**config.mk**
```make
export PLATFORM = ihp-sg13g2
export DESIGN_NAME = pwm2wheel_cmd_flat
export DESIGN_NICKNAME = d
export VERILOG_FILES = /design/src/rtl/pwm2wheel_cmd_if.sv /design/src/rtl/pwm2wheel_cmd.sv /design/src/flat_wrapper.sv
export SDC_FILE = /design/constraint.sdc
export NUM_CORES = 1
export LEC_CHECK = 0
export BUFFER_PORTS_ARGS = -buffer_cell sg13g2_buf_2
export CELL_PAD_IN_SITES_DETAIL_PLACEMENT = 1
export CELL_PAD_IN_SITES_GLOBAL_PLACEMENT = 1
export CORE_UTILIZATION = 49
export CTS_CLUSTER_SIZE = 4
export DETAILED_ROUTE_END_ITERATION = 8
export GPL_ROUTABILITY_DRIVEN = 0
export GPL_TIMING_DRIVEN = 0
export PLACE_DENSITY = 0.92
export SYNTH_ARGS = -nofsm -noshare
export SYNTH_HDL_FRONTEND = slang
export SYNTH_SLANG_ARGS = --single-unit
```
**constraint.sdc**
```tcl
create_clock -name clk -period 2.09 [get_ports clk]
set_clock_uncertainty 0.2 [all_clocks]
set_input_delay 0.1045 -clock clk [delete_from_list [all_inputs] [get_ports clk]]
set_output_delay 0.1045 -clock clk [all_outputs]
set_load 0.05 [all_outputs]
```
**src/rtl/pwm2wheel_cmd_if.sv**
```systemverilog
// Signal bundle for the PWM-to-wheel-command decoder.
// The master side drives the PWM input and controls; the slave side is the decoder.
interface pwm2wheel_cmd_if;
  logic        enable;
  logic        one_MHz_enable;
  logic [3:0]  speed;
  logic        pwm_in;
  logic [3:0]  wheel_cmd;
  logic        cmd_valid;
  logic [11:0] pulse_width_us;
  logic        pulse_err;
  logic        signal_lost;

  modport master (
    output enable, one_MHz_enable, speed, pwm_in,
    input  wheel_cmd, cmd_valid, pulse_width_us, pulse_err, signal_lost
  );

  modport slave (
    input  enable, one_MHz_enable, speed, pwm_in,
    output wheel_cmd, cmd_valid, pulse_width_us, pulse_err, signal_lost
  );
endinterface

```
**src/rtl/pwm2wheel_cmd.sv**
```systemverilog
// Decodes a servo-style PWM pulse back into a signed 4-bit wheel command (sequential divider).
// Optional feature macro: PWM_DEADBAND_EN (center deadband of DEADBAND_US forces a zero command).
module pwm2wheel_cmd #(
  parameter int unsigned CENTER_US   = 1500,
  parameter int unsigned STEP_US     = 10,
  parameter int unsigned MIN_US      = 1000,
  parameter int unsigned MAX_US      = 2000,
  parameter int unsigned TIMEOUT_US  = 25000,
  parameter int unsigned DEADBAND_US = 30
) (
  input  logic            clk,
  input  logic            reset_n,
  pwm2wheel_cmd_if.slave  bus
);

  typedef enum logic [2:0] {
    ST_IDLE   = 3'd0,
    ST_HIGH   = 3'd1,
    ST_CHECK  = 3'd2,
    ST_DIVIDE = 3'd3,
    ST_DONE   = 3'd4
  } state_t;

  localparam logic [11:0] MIN_W    = 12'(MIN_US);
  localparam logic [11:0] MAX_W    = 12'(MAX_US);
  localparam logic [12:0] CENTER_W = 13'(CENTER_US);
  localparam logic [14:0] TO_W     = 15'(TIMEOUT_US);
  localparam logic [12:0] DB_W     = 13'(DEADBAND_US);

  state_t      state_q;
  logic        pwm_meta_q;
  logic        pwm_sync_q;
  logic        pwm_prev_q;
  logic [11:0] width_q;
  logic [14:0] to_cnt_q;
  logic [14:0] to_cnt_d;
  logic [12:0] mag_q;
  logic        neg_q;
  logic [11:0] div_q;
  logic [3:0]  quo_q;
  logic [3:0]  wheel_cmd_q;
  logic        cmd_valid_q;
  logic [11:0] pulse_width_q;
  logic        pulse_err_q;
  logic        signal_lost_q;

  logic        rise_s;
  logic        timeout_s;
  logic [11:0] width_inc_s;
  logic [12:0] delta_s;
  logic        delta_neg_s;
  logic [12:0] mag_s;
  logic        legal_s;
  logic [11:0] divisor_s;
  logic [3:0]  q_lim_s;
  logic        div_stop_s;

`ifndef PWM_DEADBAND_EN
  logic unused_db_s;
  assign unused_db_s = ^DB_W;
`endif

  // Edge detection, timeout counting and division arithmetic
  always_comb begin
    rise_s      = pwm_sync_q & ~pwm_prev_q;
    width_inc_s = (width_q == 12'hFFF) ? width_q : (width_q + 12'd1);
    delta_s     = {1'b0, width_q} - CENTER_W;
    delta_neg_s = delta_s[12];
    mag_s       = delta_neg_s ? (13'd0 - delta_s) : delta_s;
    legal_s     = (width_q >= MIN_W) && (width_q <= MAX_W);
    divisor_s   = 12'(bus.speed) * 12'(STEP_US);
    q_lim_s     = neg_q ? 4'd8 : 4'd7;
    div_stop_s  = (div_q == 12'd0) || (quo_q == q_lim_s) || (mag_q < {1'b0, div_q});
    timeout_s   = ~rise_s & bus.one_MHz_enable & (to_cnt_q == (TO_W - 15'd1));
    if (rise_s) begin
      to_cnt_d = 15'd0;
    end else if (bus.one_MHz_enable && (to_cnt_q != TO_W)) begin
      to_cnt_d = to_cnt_q + 15'd1;
    end else begin
      to_cnt_d = to_cnt_q;
    end
  end

  // Synchronizer, measurement FSM, divider and registered outputs
  always_ff @(posedge clk or negedge reset_n) begin
    if (!reset_n) begin
      state_q       <= ST_IDLE;
      pwm_meta_q    <= 1'b0;
      pwm_sync_q    <= 1'b0;
      pwm_prev_q    <= 1'b0;
      width_q       <= 12'd0;
      to_cnt_q      <= 15'd0;
      mag_q         <= 13'd0;
      neg_q         <= 1'b0;
      div_q         <= 12'd0;
      quo_q         <= 4'd0;
      wheel_cmd_q   <= 4'd0;
      cmd_valid_q   <= 1'b0;
      pulse_width_q <= 12'd0;
      pulse_err_q   <= 1'b0;
      signal_lost_q <= 1'b0;
    end else begin
      pwm_meta_q  <= bus.pwm_in;
      pwm_sync_q  <= pwm_meta_q;
      pwm_prev_q  <= pwm_sync_q;
      cmd_valid_q <= 1'b0;
      if (!bus.enable) begin
        state_q  <= ST_IDLE;
        width_q  <= 12'd0;
        to_cnt_q <= 15'd0;
      end else begin
        to_cnt_q <= to_cnt_d;
        if (rise_s) begin
          signal_lost_q <= 1'b0;
        end
        // Timeout overrides whatever the FSM was doing, including a pulse stuck high
        if (timeout_s) begin
          signal_lost_q <= 1'b1;
          wheel_cmd_q   <= 4'd0;
          cmd_valid_q   <= 1'b1;
          state_q       <= ST_IDLE;
        end else begin
          case (state_q)
            ST_IDLE: begin
              if (rise_s) begin
                width_q <= bus.one_MHz_enable ? 12'd1 : 12'd0;
                state_q <= ST_HIGH;
              end
            end
            ST_HIGH: begin
              if (!pwm_sync_q) begin
                state_q <= ST_CHECK;
              end else if (bus.one_MHz_enable) begin
                width_q <= width_inc_s;
              end
            end
            ST_CHECK: begin
              if (!legal_s) begin
                pulse_err_q <= 1'b1;
                state_q     <= ST_IDLE;
              end else begin
                pulse_err_q   <= 1'b0;
                pulse_width_q <= width_q;
                mag_q         <= mag_s;
                neg_q         <= delta_neg_s;
                div_q         <= divisor_s;
                quo_q         <= 4'd0;
`ifdef PWM_DEADBAND_EN
                state_q       <= (mag_s < DB_W) ? ST_DONE : ST_DIVIDE;
`else
                state_q       <= ST_DIVIDE;
`endif
              end
            end
            ST_DIVIDE: begin
              if (div_stop_s) begin
                state_q <= ST_DONE;
              end else begin
                mag_q <= mag_q - {1'b0, div_q};
                quo_q <= quo_q + 4'd1;
              end
            end
            ST_DONE: begin
              wheel_cmd_q <= neg_q ? (4'd0 - quo_q) : quo_q;
              cmd_valid_q <= 1'b1;
              state_q     <= ST_IDLE;
            end
            default: begin
              state_q <= ST_IDLE;
            end
          endcase
        end
      end
    end
  end

  assign bus.wheel_cmd      = wheel_cmd_q;
  assign bus.cmd_valid      = cmd_valid_q;
  assign bus.pulse_width_us = pulse_width_q;
  assign bus.pulse_err      = pulse_err_q;
  assign bus.signal_lost    = signal_lost_q;

endmodule

```
**src/flat_wrapper.sv**
```systemverilog
// flat-port wrapper written by rule: the top's interface ports become plain ports
module pwm2wheel_cmd_flat 
#(
  parameter int unsigned CENTER_US   = 1500,
  parameter int unsigned STEP_US     = 10,
  parameter int unsigned MIN_US      = 1000,
  parameter int unsigned MAX_US      = 2000,
  parameter int unsigned TIMEOUT_US  = 25000,
  parameter int unsigned DEADBAND_US = 30
)
  (clk, reset_n, bus_enable, bus_one_MHz_enable, bus_speed, bus_pwm_in, bus_wheel_cmd, bus_cmd_valid, bus_pulse_width_us, bus_pulse_err, bus_signal_lost);
  pwm2wheel_cmd_if bus_i ();
  input  logic clk;
  input  logic reset_n;
  input wire logic [$bits(bus_i.enable)-1:0] bus_enable;
  input wire logic [$bits(bus_i.one_MHz_enable)-1:0] bus_one_MHz_enable;
  input wire logic [$bits(bus_i.speed)-1:0] bus_speed;
  input wire logic [$bits(bus_i.pwm_in)-1:0] bus_pwm_in;
  output wire logic [$bits(bus_i.wheel_cmd)-1:0] bus_wheel_cmd;
  output wire logic [$bits(bus_i.cmd_valid)-1:0] bus_cmd_valid;
  output wire logic [$bits(bus_i.pulse_width_us)-1:0] bus_pulse_width_us;
  output wire logic [$bits(bus_i.pulse_err)-1:0] bus_pulse_err;
  output wire logic [$bits(bus_i.signal_lost)-1:0] bus_signal_lost;
  assign bus_i.enable = bus_enable;
  assign bus_i.one_MHz_enable = bus_one_MHz_enable;
  assign bus_i.speed = bus_speed;
  assign bus_i.pwm_in = bus_pwm_in;
  assign bus_wheel_cmd = bus_i.wheel_cmd;
  assign bus_cmd_valid = bus_i.cmd_valid;
  assign bus_pulse_width_us = bus_i.pulse_width_us;
  assign bus_pulse_err = bus_i.pulse_err;
  assign bus_signal_lost = bus_i.signal_lost;
  pwm2wheel_cmd #(.CENTER_US(CENTER_US), .STEP_US(STEP_US), .MIN_US(MIN_US), .MAX_US(MAX_US), .TIMEOUT_US(TIMEOUT_US), .DEADBAND_US(DEADBAND_US)) u_core (.clk(clk), .reset_n(reset_n), .bus(bus_i));
endmodule
```
==> impl_results.md, run 1 <==
- Status: complete, but fails checks
- Violated checks: hold timing, fanout limit, setup timing
- Hold_ws: -0.00100 ns
- Largest fanout on the critical path: 7
- Critical path class: reg -> reg
- Synth warn: 1
- GRT Resource Usage Total: 0.0947
- Fraction of layout cells with a size suffix above 1: 0.162
- Max incr delay on CP: 0.22 ns
- Area contributors post-synth: dfrbpq_1, o21ai_1, mux2_1
- Largest net degree at the start of global routing: 17
- Worst Tran Pin Value: 0.536 ns
- Worst-Skew Late Latency: 0.34 ns
- Via density: 7.09
- CP top delay family: simple AND/OR/NAND/NOR gates
- Die W: 167 um
- RSZ-0062 raised after global routing: yes
- Pleak: 428 nW
- Min-Delay Path Class: reg -> reg
- Post-synthesis sequential area ratio: 0.439
- Distinct cells, synth: 36
- Crit-path most repeated cell: buf_8
- Vias: 4547
- # DRC: 0
- Die ar.: 27800 um2
- WL/cell: 33.1 um
- Worst Setup SP: u_core.width_q[8]
- Final-report max-slew violation count: 0
- Final worst slack: -0.0765 ns
- Slew headroom: 0.786
- CP cell instances: buf_8 -> nand4_1 -> nor3_2 -> a221oi_1 -> or3_1 -> buf_8 -> or2_1 -> buf_8 -> buf_1 -> nor3_1 -> mux2_1 -> o21ai_1
- Crit path time final: 2.17 ns
- Max VDD drop: 5.73 mV
- Row count: 34
- I/O Buffers: 23
- Starting density of the core: 0.504
- Max frequency: 462 MHz
- Worst hold start: u_core.pwm_meta_q
- Hold violation count in the final report: 1
- Antenna violations before repair: 0
- Vias in the first global route: 4273
- Commonest cells after routing, fill and taps aside: dfrbpq_1, o21ai_1, buf_1, nand2_1, nor2_1
- Cell Area, Placed: 8940 um2
- Root Driver: buf_4
- R2R Path Start: u_core.width_q[8]
- GR Overflow Total: 0
- Required time worst endpoint: 2.09 ns
- Die H: 167 um
- Synthesized flop and latch total: 76
- Htree depth: 4
- Crit share post-route: 1.04
- CTS tree: built
- First-pass GRT wire length: 30.0 mm
- Post-route ant nets: 0
- Final Cell Area: 9840 um2
- WP buf/inv: 4
- CTS Buffer Depth: 2
- Well Taps: 0
- Crit path launch type: flip-flop
- Commonest non-fill, non-tap cell in the layout: dfrbpq_1
- Core area: 16800 um2
- Clock slew at reported path FFs: 0.04 ns
- Final Core Density: 0.584
- # IOs: 28
- Design Power: 4.29 mW
- Post-DP HPWL: 13.8 mm
- Yosys top cell by area: dfrbpq_1
- Slowest-stage cell, CP: mux2_1
- Cell count after synthesis: 534
- Cell area power density: 437 nW/um2
- Setup TNS: -0.156 ns
- Drt first pass iters: 4
- Ant diodes: 0
- Max cap viols: 0
- Sink Count: 76
- Cts bufs inserted: 17
- Share of the synthesized area in the top cell type: 0.439
- Synthesized cell area: 8490 um2
- Worst EP arrival: 2.16 ns
- 1st-iter DRT viols: 451
- Final setup violation count: 6
- Synthesized Nets: 543
- Nets@finish: 648
- Max-fanout violation count: 1
- Routed WL: 21.2 mm
- Average size of a mapped cell: 15.9 um2
- Crit path capture type: flip-flop
- P&R area growth vs syn: 15.9%
## cell usage after synthesis
cell      count
and3_1        3
mux2_1       23
nand3b_1      3
a221oi_1      7
xnor2_1      23
nand2b_1     16
inv_1        27
nand4_1      10
buf_8        14
buf_2         6
or3_2         1
mux2_2        1
nand2_1      53
nor3_1       24
nor3_2        3
and2_1       10
nand2b_2      1
dfrbpq_1     76
a21o_1        8
nor2b_1      15
buf_1        13
a22oi_1       8
a21oi_2       2
xor2_1       11
or3_1         4
and4_1        3
nor2_1       47
nor2b_2       2
nor4_2        1
or4_2         2
a21oi_1      23
buf_4        11
or2_1         4
nand3_1      18
o21ai_1      54
nor4_1        7
## per-layer routing
metal	wire (um)	vias up	track usage
Metal5	31	-	0
Metal4	1750	3	0.00311
Metal3	7730	256	0.122
Metal2	11700	2201	0.272
Metal1	-	2087	-
## worst paths after layout
check / to / cells past startpoint / slack, ns
setup / recovery: u_core.mag_q[3] / 12 / -0.08
hold / removal: u_core.pwm_sync_q / 0 / -0.001
setup reg to reg: u_core.mag_q[3] / 12 / -0.08
hold reg to reg: u_core.pwm_sync_q / 0 / -0.001
max in group asynchronous: u_core.bus.pulse_width_us[3] / 5 / 1.00
min in group asynchronous: u_core.mag_q[2] / 3 / 0.04
## per-stage QoR
stage	setup slack, ns	cells	hold slack, ns
2_1_floorplan	0.319	534	-0.0633
3_3_place_gp	0.173	557	-0.0150
3_5_place_dp	-0.360	591	-0.00909
4_1_cts	0.000507	624	0.000964
5_1_grt	-0.163	641	0.00710
6_report	-0.0765	641	-0.00100
## state kept, by name (all words and copies together), names as in the netlist
signal and cells:
u_core.to_cnt_q 15, u_core.bus.pulse_width_us 12, u_core.mag_q 12, u_core.width_q 12, u_core.div_q 7, u_core.bus.wheel_cmd 4, u_core.quo_q 4, u_core.state_q 3
u_core.bus.cmd_valid 1, u_core.bus.pulse_err 1, u_core.bus.signal_lost 1, u_core.neg_q 1, u_core.pwm_meta_q 1, u_core.pwm_prev_q 1, u_core.pwm_sync_q 1
## cell type report
type / instances / area [um2]
plain buffers: 44 / 657
clock buffers: 17 / 392
clock inverters: 4 / 21.8
fillers: 1133 / 7010
inverters: 27 / 147
multi-input cells: 387 / 4000
flip-flops and latches: 76 / 3720
repair buffers: 86 / 896
## kinds of logic (layout without fill, tap and decap cells)
logic type / after synthesis / after routing / synth area share
and+or+nand+nor: 227 / 227 / 0.239
AOI/OAI and AO/OA: 102 / 102 / 0.120
DFF: 76 / 76 / 0.439
buffers and inverters: 71 / 178 / 0.0926
xor gates and xnor gates: 34 / 34 / 0.0582
muxes: 24 / 24 / 0.0515
## report_power, final
part / internal, mW / switching [mW] / total (mW)
registers: 2.23 / 0.121 / 2.35
logic: 0.369 / 0.567 / 0.937
clock network: 0.584 / 0.421 / 1.00
total: 3.18 / 1.11 / 4.29
## timing repair
action | CTS | global route
gates resized for setup | 21 | 17
pin swaps | 5 | 14
hold buffers | 7 | 0
setup buffers | 5 | 18
gates cloned | 0 | 0
endpoints found under the setup margin | 42 | 35
endpoints found under the hold margin | 22 | 0
Power figures use the tool's default switching activity.
==> run 2, diff against run 1 <==
Settings changed: CORE_UTILIZATION 49 to 50, CTS_BUF_LIST set to sg13g2_buf_8, PLACE_DENSITY 0.92 to 0.93.
==> impl_results.md, run 2 (synthesis gave the netlist of run 1 again) <==
- Status: complete, but fails checks
- Violated checks: fanout limit, setup timing
- 1st-iter DRT viols: 414 (-8.2%)
- GRT Resource Usage Total: 0.102 (+0.00687)
- Placed Cells incl. Taps: 590 (-0.17%)
- Row count: 34 (unchanged)
- Design Power: 4.33 mW (+0.93%)
- Commonest cells after routing, fill and taps aside: dfrbpq_1, buf_1, o21ai_1
- Root Driver: buf_8
- Final worst slack: -0.0541 ns (+0.0224 ns)
- Cts bufs inserted: 17 (unchanged)
- Well Taps: 0 (unchanged)
- Via density: 7.21 (+1.7%)
- First-pass GRT wire length: 31.2 mm (+3.8%)
- Max frequency: 466 MHz (+1.0%)
- Crit path launch type: flip-flop
- Required time worst endpoint: 1.98 ns (-0.11 ns)
- Antenna violations before repair: 0 (unchanged)
- Reg2reg end: u_core.mag_q[3]
- Vias in the first global route: 4381 (+2.5%)
- CTS Buffer Depth: 2 (unchanged)
- Final-report max-slew violation count: 0 (unchanged)
- Slew headroom: 0.802 (+0.0163)
- Max-fanout violation count: 1 (unchanged)
- Routed WL: 22.6 mm (+6.8%)
- WL/cell: 35.0 um (+5.9%)
- Largest net degree at the start of global routing: 17 (unchanged)
- Largest fanout on the critical path: 8 (+1)
- Sink Count: 76 (unchanged)
- Post-route ant nets: 0 (unchanged)
- Worst Tran Pin Value: 0.495 ns (-0.0409 ns)
- Number of flip-flops in the largest register: 15 (unchanged)
- Worst EP arrival: 2.04 ns (-0.12 ns)
- # IOs: 28 (unchanged)
- Hold violation count in the final report: 0 (-1)
- Crit share post-route: 1.03 (-0.0107)
- Fraction of layout cells with a size suffix above 1: 0.172 (+0.00958)
- Die W: 165 um (-0.80%)
- Ant diodes: 0 (unchanged)
- Crit path capture type: flip-flop
- Pleak: 415 nW (-3.0%)
- Biggest register: u_core.to_cnt_q
- Clock slew at reported path FFs: 0.03 ns (about the same)
- Nets@finish: 653 (+0.77%)
- Reg2reg path depth: 13 (+1)
- Drt first pass iters: 4 (unchanged)
- RSZ-0062 raised after global routing: yes
- Die H: 165 um (-0.80%)
- Critical path class: reg -> reg
- R2R setup slack: -0.05 ns (+0.02 ns)
- I/O Buffers: 23 (unchanged)
- GR Overflow Total: 0 (unchanged)
- Core area: 16700 um2 (-1.1%)
- Min-Delay Path Class: in -> async
- Vias: 4659 (+2.5%)
- Crit path time final: 2.14 ns (-0.0224 ns)
- Max VDD drop: 10.5 mV (+84%)
- # DRC: 0 (unchanged)
- Final Non-Filler Cells: 646 (+0.78%)
- Commonest non-fill, non-tap cell in the layout: dfrbpq_1
- CTS tree: built
- Post-DP HPWL: 13.9 mm (+0.46%)
- Max cap viols: 0 (unchanged)
- Cell area power density: 438 nW/um2 (+0.29%)
- P&R area growth vs syn: 16.7%
- Starting density of the core: 0.509 (+0.00560)
- Final setup violation count: 9 (+3)
- Htree depth: 4 (unchanged)
- Worst-Skew Late Latency: 0.23 ns (-0.11 ns)
- Die ar.: 27300 um2 (-1.6%)
- R2R Path Start: u_core.width_q[8]
==> run 2: routing by layer <==
layer   global-route usage  wire [um]  vias up
Metal1                   -          -     2097
Metal3               0.137       8140      313
Metal5                   0          4        -
Metal2               0.282      12200     2247
Metal4             0.00455       2290        2
==> run 2: cell type report <==
class | instances | area [um2]
clock buffer | 17 | 401
inverter | 27 | 147
clock inverter | 4 | 21.8
fill | 1103 | 6760
multi-input combinational | 387 | 4020
sequential | 76 | 3730
timing repair buffer | 95 | 967
buffer | 40 | 611
==> run 2: where the power goes <==
group | internal [mW] | total, mW | switching, mW
clock network | 0.598 | 1.03 | 0.435
logic | 0.381 | 0.954 | 0.573
registers | 2.23 | 2.35 | 0.113
==> run 2: stage by stage <==
stage / worst slack, ns / hold WS, ns / setup TNS, ns / cell area, um2 / util
after floorplan: 0.319 / -0.0633 / 0 / 8490 / -
after global placement: 0.175 / -0.0151 / 0 / 8690 / 0.522
after detailed placement: -0.343 / -0.0114 / -6.89 / 8930 / 0.536
after CTS: 0.00706 / 0.0241 / 0 / 9670 / 0.580
after global routing: -0.178 / 0.0408 / -1.78 / 9900 / 0.594
final: -0.0541 / 0.0242 / -0.151 / 9900 / 0.594
==> run 2: worst max-delay path, stage by stage (launching register included) <==
cell and delay, ns:
dfrbpq_2 0.20, buf_8 0.08, nand4_1 0.18, buf_1 0.12, nor3_2 0.08, a221oi_1 0.12, or3_1 0.20, buf_8 0.10
or2_2 0.15, o21ai_1 0.18, buf_8 0.13, buf_8 0.08, nand3_1 0.11, o21ai_1 0.08
==> run 2: how the worst max path moves through the flow <==
stage                                  start                            to  slack [ns]  cells past startpoint
after global routing       u_core.width_q[4]               u_core.mag_q[3]       -0.18                     13
after floorplan            u_core.width_q[3]               u_core.mag_q[1]        0.32                     12
after detailed placement  u_core.to_cnt_q[0]  u_core.bus.pulse_width_us[9]       -0.34                     12
after CTS                  u_core.width_q[4]             u_core.width_q[9]       0.007                     12
final                      u_core.width_q[8]               u_core.mag_q[3]       -0.05                     13
after global placement     u_core.width_q[9]               u_core.mag_q[1]        0.17                     12
==> run 2: timing repair <==
| item | in CTS | in global routing |
|---|---|---|
| setup buffers | 12 | 21 |
| hold buffers | 8 | 0 |
| setup endpoints to repair | 43 | 36 |
| resized for setup | 24 | 27 |
| pin swaps | 9 | 15 |
| cloned | 0 | 0 |
| endpoints found under the hold margin | 16 | 0 |
==> run 3, diff against run 2 <==
Settings changed: ABC_AREA set to 1, CORE_UTILIZATION 50 to 49, PLACE_DENSITY 0.93 to 0.94.
==> impl_results.md, run 3 <==
- Crit path capture type: flip-flop
- Commonest non-fill, non-tap cell in the layout: nand2_1
- Biggest register: u_core.to_cnt_q
- Simple-gate share of the synthesized area: 0.311 (+0.0720)
- Design Power: 4.18 mW (-3.6%)
- Commonest cells after routing, fill and taps aside: nand2_1, inv_1, dfrbpq_1
- Logic gate share of total power: 0.209 (-0.011)
- WL Metal3: 8.66 mm (+6.5%)
- Clock share of power: 0.247 (+0.009)
- Post-DP HPWL: 13.7 mm (-1.5%)
- Drt first pass iters: 5 (+1)
- Largest net degree at the start of global routing: 17 (unchanged)
- Metal2 wire length: 11.6 mm (-4.5%)
- Final setup violation count: 13 (+4)
- # IOs: 28 (unchanged)
- R2R setup slack: -0.06 ns (about the same)
- Share of the synthesized area in the top cell type: 0.463 (+0.0240)
- I/O Buffers: 27 (+17%)
- WL/cell: 33.2 um (-5.1%)
- Final Cell Area: 9420 um2 (-4.9%)
- Violated checks: fanout limit, setup timing
- Post-route ant nets: 0 (unchanged)
- Yosys top cell by area: dfrbpq_1
- R2R Path Start: u_core.div_q[1]
- Well Taps: 0 (unchanged)
- Synthesized Nets: 590 (+8.7%)
- Via density: 7.11 (-1.4%)
- DP Worst Slack: -0.272 ns (+0.0717 ns)
- Area contributors post-synth: dfrbpq_1, nand2_1, o21ai_1
- Crit path time final: 2.15 ns (+0.00543 ns)
- CTS Buffer Depth: 2 (unchanged)
- Crit share post-route: 1.03 (+0.00260)
- Critical path class: reg -> reg
- Die ar.: 26600 um2 (-2.6%)
- Post-synthesis sequential area ratio: 0.463 (+0.0240)
- Hold violation count in the final report: 0 (unchanged)
- Hold_ws: 0.00989 ns (-0.0144 ns)
- Most frequent cells after synthesis: nand2_1, dfrbpq_1, inv_1
- Worst EP arrival: 2.05 ns (about the same)
- Routed WL: 23.0 mm (+1.8%)
- Metal4 Routed Length: 2.65 mm (+16%)
- Htree depth: 4 (unchanged)
- Pleak: 374 nW (-9.8%)
- Clock slew at reported path FFs: 0.03 ns (about the same)
- # DRC: 0 (unchanged)
- GRT Resource Usage Total: 0.107 (+0.00540)
- CTS tree: built
- Row count: 33 (-2.9%)
- Synth warn: 1 (unchanged)
- Cell count after synthesis: 581 (+8.8%)
- Cts bufs inserted: 17 (unchanged)
- 1st-iter DRT viols: 456 (+10%)
- Min-Delay Path Class: reg -> reg
- First-pass GRT wire length: 31.9 mm (+2.4%)
- Crit path launch type: flip-flop
- Combinational family with the most area after synthesis: simple AND/OR/NAND/NOR gates
- Sink Count: 76 (unchanged)
- Vias in the first global route: 4606 (+5.1%)
- P&R area growth vs syn: 17.1%
- Seq pwr share: 0.544 (+0.002)
- Worst Tran Pin Value: 0.344 ns (-0.151 ns)
- Psw: 1.12 mW (+0.26%)
- Nets@finish: 700 (+7.2%)
- Number of flip-flops in the largest register: 15 (unchanged)
- Worst hold start: u_core.pwm_meta_q
- Fill cells: 1124 (+1.9%)
- Switching Share: 0.269 (+0.0104)
- Multiplexer area fraction after synthesis: 0.00226 (-0.0493)
- Max VDD drop: 6.21 mV (-41%)
- Max cap viols: 0 (unchanged)
- Ant diodes: 0 (unchanged)
- Top-count cell post-synth: nand2_1
- Vias: 4926 (+5.7%)
- Cell Area, Placed: 8480 um2 (-5.1%)
- Predominant post-synthesis flop cell: dfrbpq_1
- Synthesized cell area: 8050 um2 (-5.2%)
- Die W: 163 um (-1.3%)
- Cell area power density: 444 nW/um2 (+1.3%)
- Largest fanout on the critical path: 8 (unchanged)
- Fraction of layout cells with a size suffix above 1: 0.193 (+0.0215)
- Synthesized flop and latch total: 76 (unchanged)
- Required time worst endpoint: 2.00 ns (+0.02 ns)
- Root Driver: buf_8
- Final worst slack: -0.0595 ns (-0.00543 ns)
- Worst Setup SP: u_core.div_q[1]
- Internal: 3.05 mW (-5.0%)
- Distinct cells, synth: 33 (-8.3%)
- Starting density of the core: 0.505 (-0.00435)
- Xor/xnor cell area share of the yosys netlist: 0.0361 (-0.0221)
- Max-fanout violation count: 1 (unchanged)
- GR Overflow Total: 0 (unchanged)
- Status: complete, but fails checks
- Worst-Skew Late Latency: 0.23 ns (about the same)
- Slew headroom: 0.863 (+0.0603)
- Average size of a mapped cell: 13.8 um2 (-13%)
- Max frequency: 465 MHz (-0.25%)
- Antenna violations before repair: 0 (unchanged)
- Compound-Gate Fraction of Synth Area: 0.116 (-0.00357)
- Final-report max-slew violation count: 0 (unchanged)
- Core area: 15900 um2 (-4.4%)
- Final Core Density: 0.591 (-0.00309)
- Die H: 163 um (-1.3%)
## run 3: changes by cell type in the layout (fill, tap and decap cells not counted), sizes merged, moves of 9 or more
cell   change
nand2     +87
and2       -9
buf       -30
inv       +51
mux2      -23
nand3     +18
## run 3: per-stage QoR
step / TNS [ns] / std cells
floorplan: 0 / 581
global placement: 0 / 608
detailed placement: -6.56 / 634
CTS: -0.0261 / 672
global route: -2.78 / 693
finish: -0.193 / 693
## run 3: power by group through the flow
stage | clock network [mW] | registers, mW | logic [mW]
finish | 1.03 | 2.27 | 0.875
global route | 1.10 | 2.28 | 0.940
CTS | 1.02 | 2.26 | 0.781
detailed placement | 0 | 2.27 | 0.743
global placement | 0 | 2.27 | 0.683
floorplan | 0 | 2.32 | 0.459
## run 3: logic make-up (layout without fill, tap and decap cells)
| family | Yosys count | after routing |
|---|---|---|
| buf+inv | 91 | 203 |
| xor+xnor | 20 | 20 |
| flops | 76 | 76 |
| mux | 1 | 1 |
| simple gates | 294 | 294 |
| compound gates | 99 | 99 |
## run 3: cell type report
cell class	instances	area, um2	share of cell area
flip-flops and latches	76	3730	0.397
multi-input cells	414	3820	0.405
repair buffers	91	847	0.0900
inverters	78	445	0.0472
clock inverters	4	21.8	0.00231
plain buffers	13	152	0.0162
clock buffers	17	401	0.0426
## run 3: worst paths after layout
| path | end | cells after the start |
|---|---|---|
| max | u_core.mag_q[6] | 17 |
| min | u_core.pwm_sync_q | 0 |
| max reg2reg | u_core.mag_q[6] | 17 |
| min reg2reg | u_core.pwm_sync_q | 0 |
| max in group asynchronous | u_core.state_q[1] | 5 |
| min in group asynchronous | u_core.quo_q[2] | 2 |
## run 3: timing repair
item                       CTS  global route
gates resized for setup     14            30
pin swaps                    3            17
setup buffers               10            21
hold endpoints to repair    11             0
gates cloned                 0             0
hold buffers                 7             0
setup endpoints to repair   49            45
## run 3: layer usage
metal | vias to the layer above | GRT usage | share of wire
Metal5 | - | 0 | 0.0030
Metal4 | 14 | 0.0112 | 0.12
Metal3 | 342 | 0.145 | 0.38
Metal2 | 2385 | 0.290 | 0.51
Metal1 | 2185 | - | -
## run 3: worst max-delay path, cell delays in order (launching register included)
cell      delay [ns]
dfrbpq_2        0.21
inv_4           0.03
nor2_2          0.05
o21ai_1         0.23
nand2_2         0.13
nand2_2         0.06
nand3_1         0.11
nand2_2         0.07
nand3_1         0.14
nand3_1         0.11
nor2b_1         0.06
nand2_2         0.04
nand2_2         0.06
nand2_2         0.07
buf_2           0.10
buf_2           0.14
nand3_1         0.16
nand2_2         0.07
